<file path="config.mk">
export PLATFORM = ihp-sg13g2
export DESIGN_NAME = wrr_arbiter
export DESIGN_NICKNAME = d
export VERILOG_FILES = /design/src/rtl/wrr_arbiter.sv
export SDC_FILE = /design/constraint.sdc
export NUM_CORES = 1
export LEC_CHECK = 0
export ABC_AREA = 1
export BUFFER_PORTS_ARGS = -buffer_cell sg13g2_buf_2
export CAP_MARGIN = 40
export CORE_ASPECT_RATIO = 1.1
export CORE_UTILIZATION = 40
export DETAILED_ROUTE_END_ITERATION = 10
export RECOVER_POWER = 100
export SYNTH_ARGS = -nofsm -noshare
export SYNTH_HDL_FRONTEND = slang
export SYNTH_SLANG_ARGS = --single-unit
export TNS_END_PERCENT = 1
</file>
<file path="constraint.sdc">
create_clock -name clk -period 3.2 [get_ports clk]
set_clock_uncertainty 0.1 [all_clocks]
set_input_delay 0.32 -clock clk [delete_from_list [all_inputs] [get_ports clk]]
set_output_delay 0.32 -clock clk [all_outputs]
set_load 0.005 [all_outputs]
</file>
<file path="src/rtl/wrr_arbiter.sv">
// ============================================================================
// Module   : wrr_arbiter
// Purpose  : Weighted round-robin arbiter with a registered grant that is
//            held until the shared resource reports done.
// Revision : 1.0 - initial release
// ============================================================================
`default_nettype none

module wrr_arbiter #(
  parameter int REQ_NUM  = 4,
  parameter int WEIGHT_W = 4
) (
  input  logic                         clk,
  input  logic                         rst_n,
  input  logic [REQ_NUM-1:0]           reqs,
  input  logic [REQ_NUM*WEIGHT_W-1:0]  weights,
  input  logic                         done,
  output logic [REQ_NUM-1:0]           grants,
  output logic                         grant_valid,
  output logic [$clog2(REQ_NUM)-1:0]   grant_id
);

  localparam int ID_W = $clog2(REQ_NUM);
  localparam logic [ID_W-1:0] c_LAST_ID = ID_W'(REQ_NUM - 1);

  typedef enum logic [0:0] {
    ST_IDLE = 1'b0,
    ST_BUSY = 1'b1
  } state_t;

  state_t              r_state,  w_state_nxt;
  logic [REQ_NUM-1:0]  r_grants, w_grants_nxt;
  logic                r_valid,  w_valid_nxt;
  logic [ID_W-1:0]     r_id,     w_id_nxt;
  logic [ID_W-1:0]     r_ptr,    w_ptr_nxt;
  logic [WEIGHT_W-1:0] r_cnt,    w_cnt_nxt;

  logic [REQ_NUM-1:0]  w_mask;
  logic [REQ_NUM-1:0]  w_pick;
  logic [ID_W-1:0]     w_win;
  logic [ID_W-1:0]     w_win_inc;
  logic [WEIGHT_W-1:0] w_wt;
  logic [WEIGHT_W-1:0] w_ew;
  logic [WEIGHT_W:0]   w_cnt_inc;
  logic                w_rotate;

  // Cyclic search from r_ptr: prefer requesters at or above the pointer,
  // fall back to the lowest requester overall when none are above it.
  always_comb begin
    w_mask = '0;
    for (int i = 0; i < REQ_NUM; i++) begin
      w_mask[i] = (ID_W'(i) >= r_ptr);
    end
    w_pick = (|(reqs & w_mask)) ? (reqs & w_mask) : reqs;
    w_win  = '0;
    for (int i = REQ_NUM - 1; i >= 0; i--) begin
      if (w_pick[i]) begin
        w_win = ID_W'(i);
      end
    end
  end

  assign w_wt      = weights[int'(w_win)*WEIGHT_W +: WEIGHT_W];
  assign w_ew      = (w_wt == '0) ? WEIGHT_W'(1) : w_wt;
  // One extra bit so a weight lowered below the running count cannot wrap.
  assign w_cnt_inc = (w_win == r_ptr) ? ({1'b0, r_cnt} + (WEIGHT_W+1)'(1))
                                      : (WEIGHT_W+1)'(1);
  assign w_rotate  = (w_cnt_inc >= {1'b0, w_ew});
  assign w_win_inc = (w_win == c_LAST_ID) ? '0 : (w_win + ID_W'(1));

  always_ff @(posedge clk or negedge rst_n) begin
    if (!rst_n) begin
      r_state  <= ST_IDLE;
      r_grants <= '0;
      r_valid  <= 1'b0;
      r_id     <= '0;
      r_ptr    <= '0;
      r_cnt    <= '0;
    end else begin
      r_state  <= w_state_nxt;
      r_grants <= w_grants_nxt;
      r_valid  <= w_valid_nxt;
      r_id     <= w_id_nxt;
      r_ptr    <= w_ptr_nxt;
      r_cnt    <= w_cnt_nxt;
    end
  end

  always_comb begin
    w_state_nxt  = r_state;
    w_grants_nxt = r_grants;
    w_valid_nxt  = r_valid;
    w_id_nxt     = r_id;
    w_ptr_nxt    = r_ptr;
    w_cnt_nxt    = r_cnt;
    case (r_state)
      ST_IDLE: begin
        if (|reqs) begin
          w_state_nxt  = ST_BUSY;
          w_grants_nxt = REQ_NUM'(1) << w_win;
          w_valid_nxt  = 1'b1;
          w_id_nxt     = w_win;
          if (w_rotate) begin
            w_ptr_nxt = w_win_inc;
            w_cnt_nxt = '0;
          end else begin
            w_ptr_nxt = w_win;
            w_cnt_nxt = w_cnt_inc[WEIGHT_W-1:0];
          end
        end
      end
      ST_BUSY: begin
        if (done) begin
          w_state_nxt  = ST_IDLE;
          w_grants_nxt = '0;
          w_valid_nxt  = 1'b0;
        end
      end
      default: begin
        w_state_nxt  = ST_IDLE;
        w_grants_nxt = '0;
        w_valid_nxt  = 1'b0;
      end
    endcase
  end

  assign grants      = r_grants;
  assign grant_valid = r_valid;
  assign grant_id    = r_id;

endmodule

`default_nettype wire

</file>
Yosys cells after proc, flatten, opt, wreduce, memory -nomap -nowiden. Index checks and enable logic that the tools add are counted.

Output and inout port bits: 7. Logic and storage cells: 44. Register bits after elaboration: 14.

Bitwise gates (word level): 2. Add/subtract/negate cells: 2. Magnitude comparators: 4. Mux-type cells: 19. Reduce and logical (&&, ||, !) cells: 5. Shift operators: 2. Equality and inequality tests: 4.

Operators with widths (number): $mux W4 (5); $shiftx A16 B5 Y4 (1); $mux W2 (6); $pmux W4 S2 (1); $reduce_or A4 Y1 (2); $add A4 B1 Y5 const B (1); $ge A5 B4 Y1 (1); $mux W5 (1); $and A4 B4 Y4 (1); $ge A1 B2 Y1 const A (2); $logic_not A4 Y1 (1); $mux W1 (4); $ne A2 B2 Y1 const B (2); $pmux W1 S2 (2); $reduce_and A2 Y1 (2); $shl A1 B2 Y4 const A (1); $add A2 B1 Y2 const B (1); $eq A2 B2 Y1 (1); $eq A2 B2 Y1 const B (1); $ge A2 B2 Y1 const A (1); $not A1 Y1 (1).

Logic depth before layout (Yosys ltp). Gate-level depths: netlist of run 1.

Depth in word-level cells: 13. Gate-level depth with buffers: 20. Depth with buffers taken out: 20.

Least setup slack after synthesis of run 1. OpenSTA, ideal clock, no wires.

Kind: input port to flip-flop. Start point: input reqs[3]. End point: register r_ptr[1]. Slack: 1502 ps. Arrival time: 1479 ps. Cell stages on the path: 18. Setup time: 119 ps. Path through: inv_1 -> nand2_2 -> nand2_1 -> nand2_2 -> nand2_2 -> nand2_2 -> xor2_1 -> nand3_1 -> nor2b_2 -> inv_2 -> nand2_2 -> nand2_2 -> nor2_2 -> nand2_2 -> nand2_2 -> nand2_2 -> nand3_1 -> nand2_1.

Cells in the longest elaborated chain, start to end: 12. Elaborated cells between the ends (all ways): 19. Classes of those cells: add/sub: 1; order compare: 1; eq/ne: 2; shift: 1; mux: 9; bitwise: 1; reduce/logical: 4.

RTL lines: start, declared (line 15) `input logic [REQ_NUM-1:0] reqs,`; $and A4 B4 Y4 (line 54) `w_pick = (|(reqs & w_mask)) ? (reqs & w_mask) : reqs;`; $reduce_or A4 Y1 (line 54); $mux W4 (line 54); $mux W2 (4 in series) (line 57) `if (w_pick[i]) begin`; $shiftx A16 B5 Y4 (line 63) `assign w_wt = weights[int'(w_win)*WEIGHT_W +: WEIGHT_W];`; $logic_not A4 Y1 (line 64) `assign w_ew = (w_wt == '0) ? WEIGHT_W'(1) : w_wt;`; $mux W4 (line 64); $ge A5 B4 Y1 (line 68) `assign w_rotate = (w_cnt_inc >= {1'b0, w_ew});`; $mux W2 (line 103) `if (w_rotate) begin`; end signal, assigned (line 84) `r_ptr <= w_ptr_nxt;`; end, declared (line 35) `logic [ID_W-1:0] r_ptr, w_ptr_nxt;`.

Several ways; a longest one is shown, not always the timed one. A chain may end at the register's enable or synchronous reset.

Worst setup path in the final report of run 1.
Start point: register r_ptr[1]. End point: register r_ptr[0].

Cells in the longest elaborated chain, start to end: 13. Elaborated cells between the ends (all ways): 20. Classes of those cells: add/sub: 1; order compare: 4; eq/ne: 2; shift: 1; mux: 9; bitwise: 1; reduce/logical: 2.

RTL lines: $ge A1 B2 Y1 or $ge A2 B2 Y1 (tied branches) (line 52) `w_mask[i] = (ID_W'(i) >= r_ptr);`; $and A4 B4 Y4 (line 54); $reduce_or A4 Y1 (line 54); $mux W4 (line 54); $mux W2 (4 in series) (line 57); $shiftx A16 B5 Y4 (line 63); $logic_not A4 Y1 (line 64); $mux W4 (line 64); $ge A5 B4 Y1 (line 68); $mux W2 * (line 103).

Every way passes the cells marked *; elsewhere a longest branch is shown, timed or not.

==> results.toml, run 1 <==
[status]
run_status = "finished, final reports clean"

[cts]
htreeDepth = 1
clkTransAtPathRegs_ps = 50
cts_made_buffers = 3
cts_buffer_depth = 2
cts_root_buffer = "buf_4"
ctsHoldBuffers = 0
cts_tree = "done"
postCtsSetupBuffers = 0
cts-resized-gates = 0
clock_sinks = 14
clock_latency_ps = 170

[synthesis]
synth_comb_area_leader = "simple AND/OR/NAND/NOR gates"
synth_most_common_cell = "nand2_1"
synth_top_area_share = 0.342
synth_compound_area_frac = 0.0922
synth-main-ff-cell = "dfrbpq_1"
synth_area_um2 = 2010
synth.avg_cell_area_um2 = 11.9
synthMuxAreaShare = 0
yosysUniqueCellTypes = 22
synth-seq-cells = 14
yosys.area_share.simple = 0.476
yosys-top-cells-count = "nand2_1, nand3_1, inv_1, dfrbpq_1, nand2_2"
synth_nets = 191
yosysTopAreaCell = "dfrbpq_1"
ys_top_cells_by_area = "dfrbpq_1, nand2_1, nand3_1"
yosys_warnings = 1
synth_xor_area_frac = 0.0289
synthCells = 168
ys_seq_area_frac = 0.342

[sta]
tightest_slew_ps = 291
fmax_mhz = 427
fin_crit_sh = 0.732
grt_setup_unrepaired = "no"
drv_fanout = 0
setup-tns-final_ps = 0
hold_viol = 0
finalMaxSlewViolations = 0
setup_violations = 0
fin_crit_ps = 2340
fin_hold_ws_ps = 187
layout_setup_ws_ps = 857
max-slew-margin-rel = 0.884

[worst_setup_path]
worstSetupEndpointType = "flip-flop"
critical-path-max-stage-delay_ps = 270
path_common_cell = "nand2_1"
reg2reg_slack_ps = 860
crit_path_cell_trace = "nand2_1, nand2_1, nand2_1, nand2_1, nand2_1, nand2_1, nand2_1, xor2_1, nand3_1, nor2b_1, inv_2, nand2_2, nand2_2, nor2_2, nand2_1, nand2_1, nand3_1, nand3_1"
r2r-end = "r_ptr[0]"
crit_fanout = 8
critPathRequiredTime_ps = 3160
reg2reg_depth = 18
crit_end = "r_ptr[0]"
startpoint = "r_ptr[1]"
r2r-start = "r_ptr[1]"
cpMaxStageDelayCell = "dfrbpq_1"
criticalPathCategory = "reg2reg"
start_kind = "flip-flop"
arrival_ps = 2300

[grt]
busiest_layer = "Metal2"
grt.total_usage = 0.0529
antenna_found_initial = 0
grt-ovfl-total = 0
grt_pass1_wl_um = 6780
grt_pass1_vias = 1108
use_metal2 = 0.135
grt_max_degree = 9
grtUsagemetal4 = 0
metal3_usage = 0.0833

[layout]
insertedDiodeCount = 0
syn_to_final_growth_pct = 12.4
fin_nets = 226
fin_area_um2 = 2260
drive_above_1_share = 0.154

[detailed_routing]
avgRoutedWirePerCell_um = 20.4
vias = 1135
drt-metal2-wl_um = 2080
wl_metal4_um = 141
ant_nets = 0
wl_metal3_um = 1870
drc = 0
totalWireLength_um = 4100
dr.pass1.iters = 4
drt-vias-per-instance = 5.65
dr.first_iter.drc_count = 46

[floorplanning]
core_um2 = 4830
die_x_um = 103
row_count = 19
n_tap_cell = 0
start_util = 0.416
io_pins = 30
die_h_um = 109
die_area_um2 = 11200

[power_and_ir_drop]
p_leak_nw = 163
power.density_nw_per_um2 = 343
ir_drop_uv = 1800

[placement]
port_buffers = 29
pre_cts_ws_ps = 1040
place_area_um2 = 2270
dp_hpwl_um = 3570
gp_congestion = 0.519

[hold_path]
min_path_type = "in2reg"
min_from = "done"

[flow_run]
cap_violations = 0
## cells in the final DEF, fill, tap and decap left out, types with 3 or more instances in the layout
cell,synthesis,routed
inv_1,17,17
nand2_2,12,3
nor2b_1,10,11
buf_2,1,20
buf_4,1,3
a21oi_1,5,5
nor2_1,10,11
nand2_1,40,49
nand3_1,23,23
o21ai_1,11,11
dfrbpq_1,14,14
nor3_1,6,6
buf_1,0,12
## cells by family (layout without fill, tap and decap cells)
group	count (synthesis)	count (layout)
buffers and inverters	20	53
AO/OA/AOI/OAI	19	19
XOR/XNOR	4	4
AND/OR/NAND/NOR	111	111
flip-flops	14	14
## registers in the layout, summed over array words and instances, names as in the netlist
name         cells
r_ptr            2
grant_id         2
r_state          1
grants           4
r_cnt            4
grant_valid      1
## final cells by class
class,instances,area [µm²]
clock buffer,3,43.5
fill,328,2570
inverter,18,99.8
multi-input combinational,134,1160
sequential,14,686
timing repair buffer,32,269
## stage by stage
step | cells | utilization | total power [mW]
after floorplan | 168 | - | 0.631
after global placement | 198 | 0.470 | 0.725
after detailed placement | 198 | 0.470 | 0.735
after CTS | 201 | 0.479 | 0.801
after global routing | 201 | 0.467 | 0.835
final | 201 | 0.467 | 0.773
## worst min path at each step
stage / endpoint / slack, ps / depth (start not counted)
global placement: grants[3] / 180 / 2
detailed placement: grants[2] / 190 / 2
CTS: r_state / 190 / 2
finish: r_state / 190 / 2
global route: r_state / 180 / 2
floorplan: grants[2] / 180 / 2
## power breakdown
part | switching (mW) | internal [mW]
clock network | 0.0332 | 0.0346
logic | 0.201 | 0.129
registers | 0.0401 | 0.335
total | 0.274 | 0.499
## per-layer routing
layer / part of all wire / vias up
Metal1: - / 618
Metal4: 0.034 / 0
Metal3: 0.46 / 29
Metal2: 0.51 / 488
Metal5: 0 / -
## critical path, delay by kind of cell, from the launching register on
family | cells | cell delay, ps
simple gates | 16 | 1590
flops | 1 | 270
xor+xnor | 1 | 210
buf+inv | 1 | 60
(Power assumes the default switching activity.)
==> inputs of run 2 (changes only) <==
==> constraint.sdc (replaced) <==
create_clock -name clk -period 2 [get_ports clk]
set_clock_uncertainty 0.1 [all_clocks]
set_input_delay 0.2 -clock clk [delete_from_list [all_inputs] [get_ports clk]]
set_output_delay 0.2 -clock clk [all_outputs]
set_load 0.005 [all_outputs]
==> run 2 against run 1 <==
  * Cell area is 5.7% higher
  * Critical path depth stayed put
  * Power is 70% higher
  * Via count is 6.5% higher
  * Sequential cell count stayed put
  * Wire length is 7.0% higher
  * Combinational power is 82% higher
  * Critical path type unchanged
==> results.toml, run 2 (same netlist as run 1, synthesis figures left out) <==
[power_and_ir_drop]
power.density_nw_per_um2 = 550
power.total_mw = 1.31
ir_drop_uv = 3470
p_leak_nw = 159

[sta]
finalMaxSlewViolations = 0
drv_fanout = 0
fin_crit_sh = 0.920
fin_hold_ws_ps = 70.4
fmax_mhz = 544
max-slew-margin-rel = 0.907
hold_viol = 0
setup_violations = 0
fin_crit_ps = 1840
tightest_slew_ps = 232

[worst_setup_path]
criticalPathCategory = "reg2reg"
reg2reg_depth = 18
critPathRequiredTime_ps = 1960
start_kind = "flip-flop"
worstSetupEndpointType = "flip-flop"
crit_fanout = 6
arrival_ps = 1800

[flow_run]
cap_violations = 0

[grt]
grt_pass1_wl_um = 7070
grt-ovfl-total = 0
grt.total_usage = 0.0551
antenna_found_initial = 0
grt_max_degree = 9
grt_pass1_vias = 1156

[detailed_routing]
totalWireLength_um = 4380
top_layer = "Metal4"
dr.pass1.iters = 4
drc = 0
drt-metal2-wl_um = 2330
wl_metal3_um = 1940
dr.first_iter.drc_count = 88
wl_metal4_um = 105
vias = 1209
drt-vias-per-instance = 5.70
avgRoutedWirePerCell_um = 20.7
ant_nets = 0

[cts]
cts_root_buffer = "buf_4"
cts_tree = "done"
cts_made_buffers = 3
htreeDepth = 1
clkTransAtPathRegs_ps = 50
clock_latency_ps = 170
clock_sinks = 14
cts_buffer_depth = 2

[floorplanning]
start_util = 0.416
n_tap_cell = 0
io_pins = 30
core_um2 = 4830
die_h_um = 109
row_count = 19
die_area_um2 = 11200
die_x_um = 103

[placement]
dp_hpwl_um = 3690
gp_congestion = 0.536
place_inst = 201
port_buffers = 29

[layout]
syn_to_final_growth_pct = 18.8
fin_nets = 237
final_cell_mix = "nand2_1, nand3_1, buf_1"
insertedDiodeCount = 0
final_common_cell = "nand2_1"
drive_above_1_share = 0.217
fin_util = 0.494
final_cells = 212

[hold_path]
min_path_cells = 2
min_path_type = "in2reg"

[status]
run_status = "finished, final reports clean"
-- run 2: report_power, final --
group	switching (mW)	total (mW)	internal [mW]
clock network	0.0530	0.108	0.0553
logic	0.359	0.600	0.241
registers	0.0639	0.604	0.540
total	0.476	1.31	0.836
-- run 2: routing by layer --
metal   GRT usage  up-vias
Metal1          -      642
Metal4          0        0
Metal5          0        -
Metal3     0.0833       31
Metal2      0.145      536
-- run 2: worst max-delay path, cell delays in order (launching register included) --
cell      delay (ps)
dfrbpq_2         240
nand2_2           80
nand2_2           50
nand2_2           50
a21oi_1           90
nand2_2          100
nand2_2           80
xor2_1           170
buf_1            130
nand2_2           80
nor2b_2           70
nand2_1           80
nand3_1           70
nor2_2            40
nand2_2           40
nand2_2          100
nand2_2           50
nand3_1           60
nand2_1           40
-- run 2: final cells by class --
class / instances / area (µm²)
fill: 310 / 2440
multi-input combinational: 134 / 1200
sequential: 14 / 689
timing repair buffer: 43 / 350
inverter: 18 / 99.8
clock buffer: 3 / 43.5
-- run 2: final timing paths --
kind | from | to | slack [ps]
max in group asynchronous | rst_n | r_cnt[2] | 1270
setup / recovery | r_ptr[0] | r_ptr[1] | 160
hold / removal | done | r_state | 70
setup reg to reg | r_ptr[0] | r_ptr[1] | 160
hold reg to reg | grants[2] | grants[2] | 190
min in group asynchronous | rst_n | r_ptr[1] | 280
-- run 2: through the flow --
stage                     instance area [µm²]  worst slack, ps  TNS (ps)
after floorplan                          2010              330         0
after global placement                   2290             77.3         0
after detailed placement                 2290             13.7         0
after CTS                                2340             1.37         0
after global routing                     2380            -28.2     -64.6
final                                    2380              160         0
-- run 2: timing repair --
item | 4_1_cts | 5_1_grt
hold endpoints to repair | 0 | 0
resized for setup | 0 | 3
hold buffers | 0 | 0
setup buffers | 0 | 8
endpoints found under the setup margin | 0 | 6
==> inputs of run 3 (changes only) <==
--- a/config.mk
+++ b/config.mk
@@ -8,9 +8,9 @@
 export ABC_AREA = 1
 export BUFFER_PORTS_ARGS = -buffer_cell sg13g2_buf_2
 export CAP_MARGIN = 40
-export CORE_ASPECT_RATIO = 1.1
-export CORE_UTILIZATION = 40
+export CORE_UTILIZATION = 49
 export DETAILED_ROUTE_END_ITERATION = 10
+export PLACE_DENSITY = 0.77
 export RECOVER_POWER = 100
 export SYNTH_ARGS = -nofsm -noshare
 export SYNTH_HDL_FRONTEND = slang
==> run 3 against run 2 <==
  * Wire length decreased by 7.5%
  * First-iteration DRC count shrank 24%
  * Sequential share of layout area about the same
  * Register-to-register slack improved by 20 ps
  * Combinational power is 1% higher
  * Critical endpoint unchanged
  * Utilization grew 13 points
  * Non-clock buffer count is 1 higher
  * Clock power down 25%
  * Clock-buffer cell count unchanged
==> results.toml, run 3 (same netlist as run 1, synthesis figures left out) <==
[status]
run_status = "finished, final reports clean"

[detailed_routing]
vias = 1203
totalWireLength_um = 4050
drt-vias-per-instance = 5.65
dr.first_iter.drc_count = 67
dr.pass1.iters = 4
drc = 0
ant_nets = 0
avgRoutedWirePerCell_um = 19.0

[power_and_ir_drop]
ir_drop_uv = 4820
netSwitchingFraction = 0.368
power.share.clock = 0.063
pwr-share-comb = 0.475
power.density_nw_per_um2 = 538
power.total_mw = 1.28
p_int_mw = 0.810
switchingPower_mw = 0.471
share_seq_of_total_power = 0.462
p_leak_nw = 99.4

[layout]
final_cell_mix = "nand2_1, buf_2, nand3_1, buf_1, inv_1"
fin_util = 0.621
insertedDiodeCount = 0
final_common_cell = "nand2_1"
fin_nets = 238
drive_above_1_share = 0.221
syn_to_final_growth_pct = 18.5

[sta]
finalMaxSlewViolations = 0
setup_violations = 0
fin_crit_ps = 1820
fin_crit_sh = 0.909
max-slew-margin-rel = 0.917
hold_viol = 0
fmax_mhz = 550
drv_fanout = 0
setup-tns-final_ps = 0
fin_hold_ws_ps = 61.8
tightest_slew_ps = 207
layout_setup_ws_ps = 182

[worst_setup_path]
crit_fanout = 8
critical-path-max-stage-delay_ps = 250
worstSetupEndpointType = "flip-flop"
cp_top_family = "simple AND/OR/NAND/NOR gates"
cp_num_buf_inv = 1
cpMaxStageDelayCell = "dfrbpq_2"
path_common_cell = "nand2_2"
critPathRequiredTime_ps = 1960
crit_path_cell_trace = "nand2_2, nand2_2, nand2_2, a21oi_1, nand2_2, nand2_2, xor2_1, buf_1, nand2_1, nor2b_2, nand2_1, nand3_1, nor2_2, nand2_2, nand2_2, nand2_2, nand3_1, nand2_1"
start_kind = "flip-flop"
arrival_ps = 1780
criticalPathCategory = "reg2reg"

[grt]
grt-ovfl-total = 0
grt_max_degree = 9
grt_pass1_vias = 1123
grt_pass1_wl_um = 6520
antenna_found_initial = 0
grt.total_usage = 0.0586

[floorplanning]
start_util = 0.524
n_tap_cell = 0
row_count = 16
core_um2 = 3830
io_pins = 30
die_h_um = 99.0
die_area_um2 = 9800
die_x_um = 99.0

[hold_path]
min_path_type = "in2reg"

[cts]
clock_latency_ps = 170
cts_buffer_depth = 2
clkTransAtPathRegs_ps = 70
cts_tree = "done"
htreeDepth = 1
cts_root_buffer = "buf_2"
clock_sinks = 14
cts_made_buffers = 3

[placement]
pre_cts_ws_ps = 90.2
dp_hpwl_um = 3370
gp_congestion = 0.563
port_buffers = 29

[flow_run]
cap_violations = 0
[run 3: cell types whose count changed in the layout (fill, tap and decap cells not counted)]
| cell | change |
|---|---|
| nor2b_2 | +1 |
| inv_1 | -1 |
| inv_2 | +1 |
| buf_1 | +1 |
| dfrbpq_2 | -1 |
| buf_2 | +3 |
| buf_4 | -3 |
| nor2b_1 | -1 |
| dfrbpq_1 | +1 |
[run 3: timing repair]
action / 4_1_cts / 5_1_grt
hold buffers: 0 / 0
gates resized for setup: 0 / 5
endpoints found under the setup margin: 0 / 6
setup buffers: 0 / 7
[run 3: per-stage QoR]
stage	instance area, µm²	cells
after detailed placement	2300	203
final	2380	213
after global placement	2300	203
after global routing	2380	213
after floorplan	2010	168
after CTS	2330	206
[run 3: power groups by stage]
stage          Clock [mW]  Combinational, mW  Sequential, mW
4_1_cts            0.0830              0.587           0.592
6_report           0.0809              0.608           0.592
3_3_place_gp            0              0.575           0.596
5_1_grt            0.0912              0.680           0.606
3_5_place_dp            0              0.584           0.600
2_1_floorplan           0              0.417           0.593
[run 3: routing by layer]
| layer | share of wire | wire, µm | vias up | GRT usage |
|---|---|---|---|---|
| Metal1 | - | - | 644 | - |
| Metal2 | 0.49 | 2000 | 535 | 0.144 |
| Metal3 | 0.48 | 1930 | 24 | 0.0958 |
| Metal4 | 0.029 | 117 | 0 | 0 |
| Metal5 | 0 | 0 | - | 0 |
[run 3: worst paths after layout]
check | start | endpoint | slack [ps] | cells after the start
min in group asynchronous | rst_n | grants[2] | 150 | 1
worst max-delay path | r_ptr[1] | r_ptr[1] | 180 | 18
max in group asynchronous | rst_n | r_cnt[0] | 1220 | 3
worst max register to register | r_ptr[1] | r_ptr[1] | 180 | 18
worst min register to register | grants[0] | grants[0] | 200 | 2
worst min-delay path | done | r_state | 60 | 2
[run 3: final cells by class]
cell class | instances | area [µm²]
fillers | 227 | 1450
multi-input cells | 134 | 1200
flip-flops and latches | 14 | 688
repair buffers | 44 | 357
inverters | 18 | 102
clock buffers | 3 | 27.2
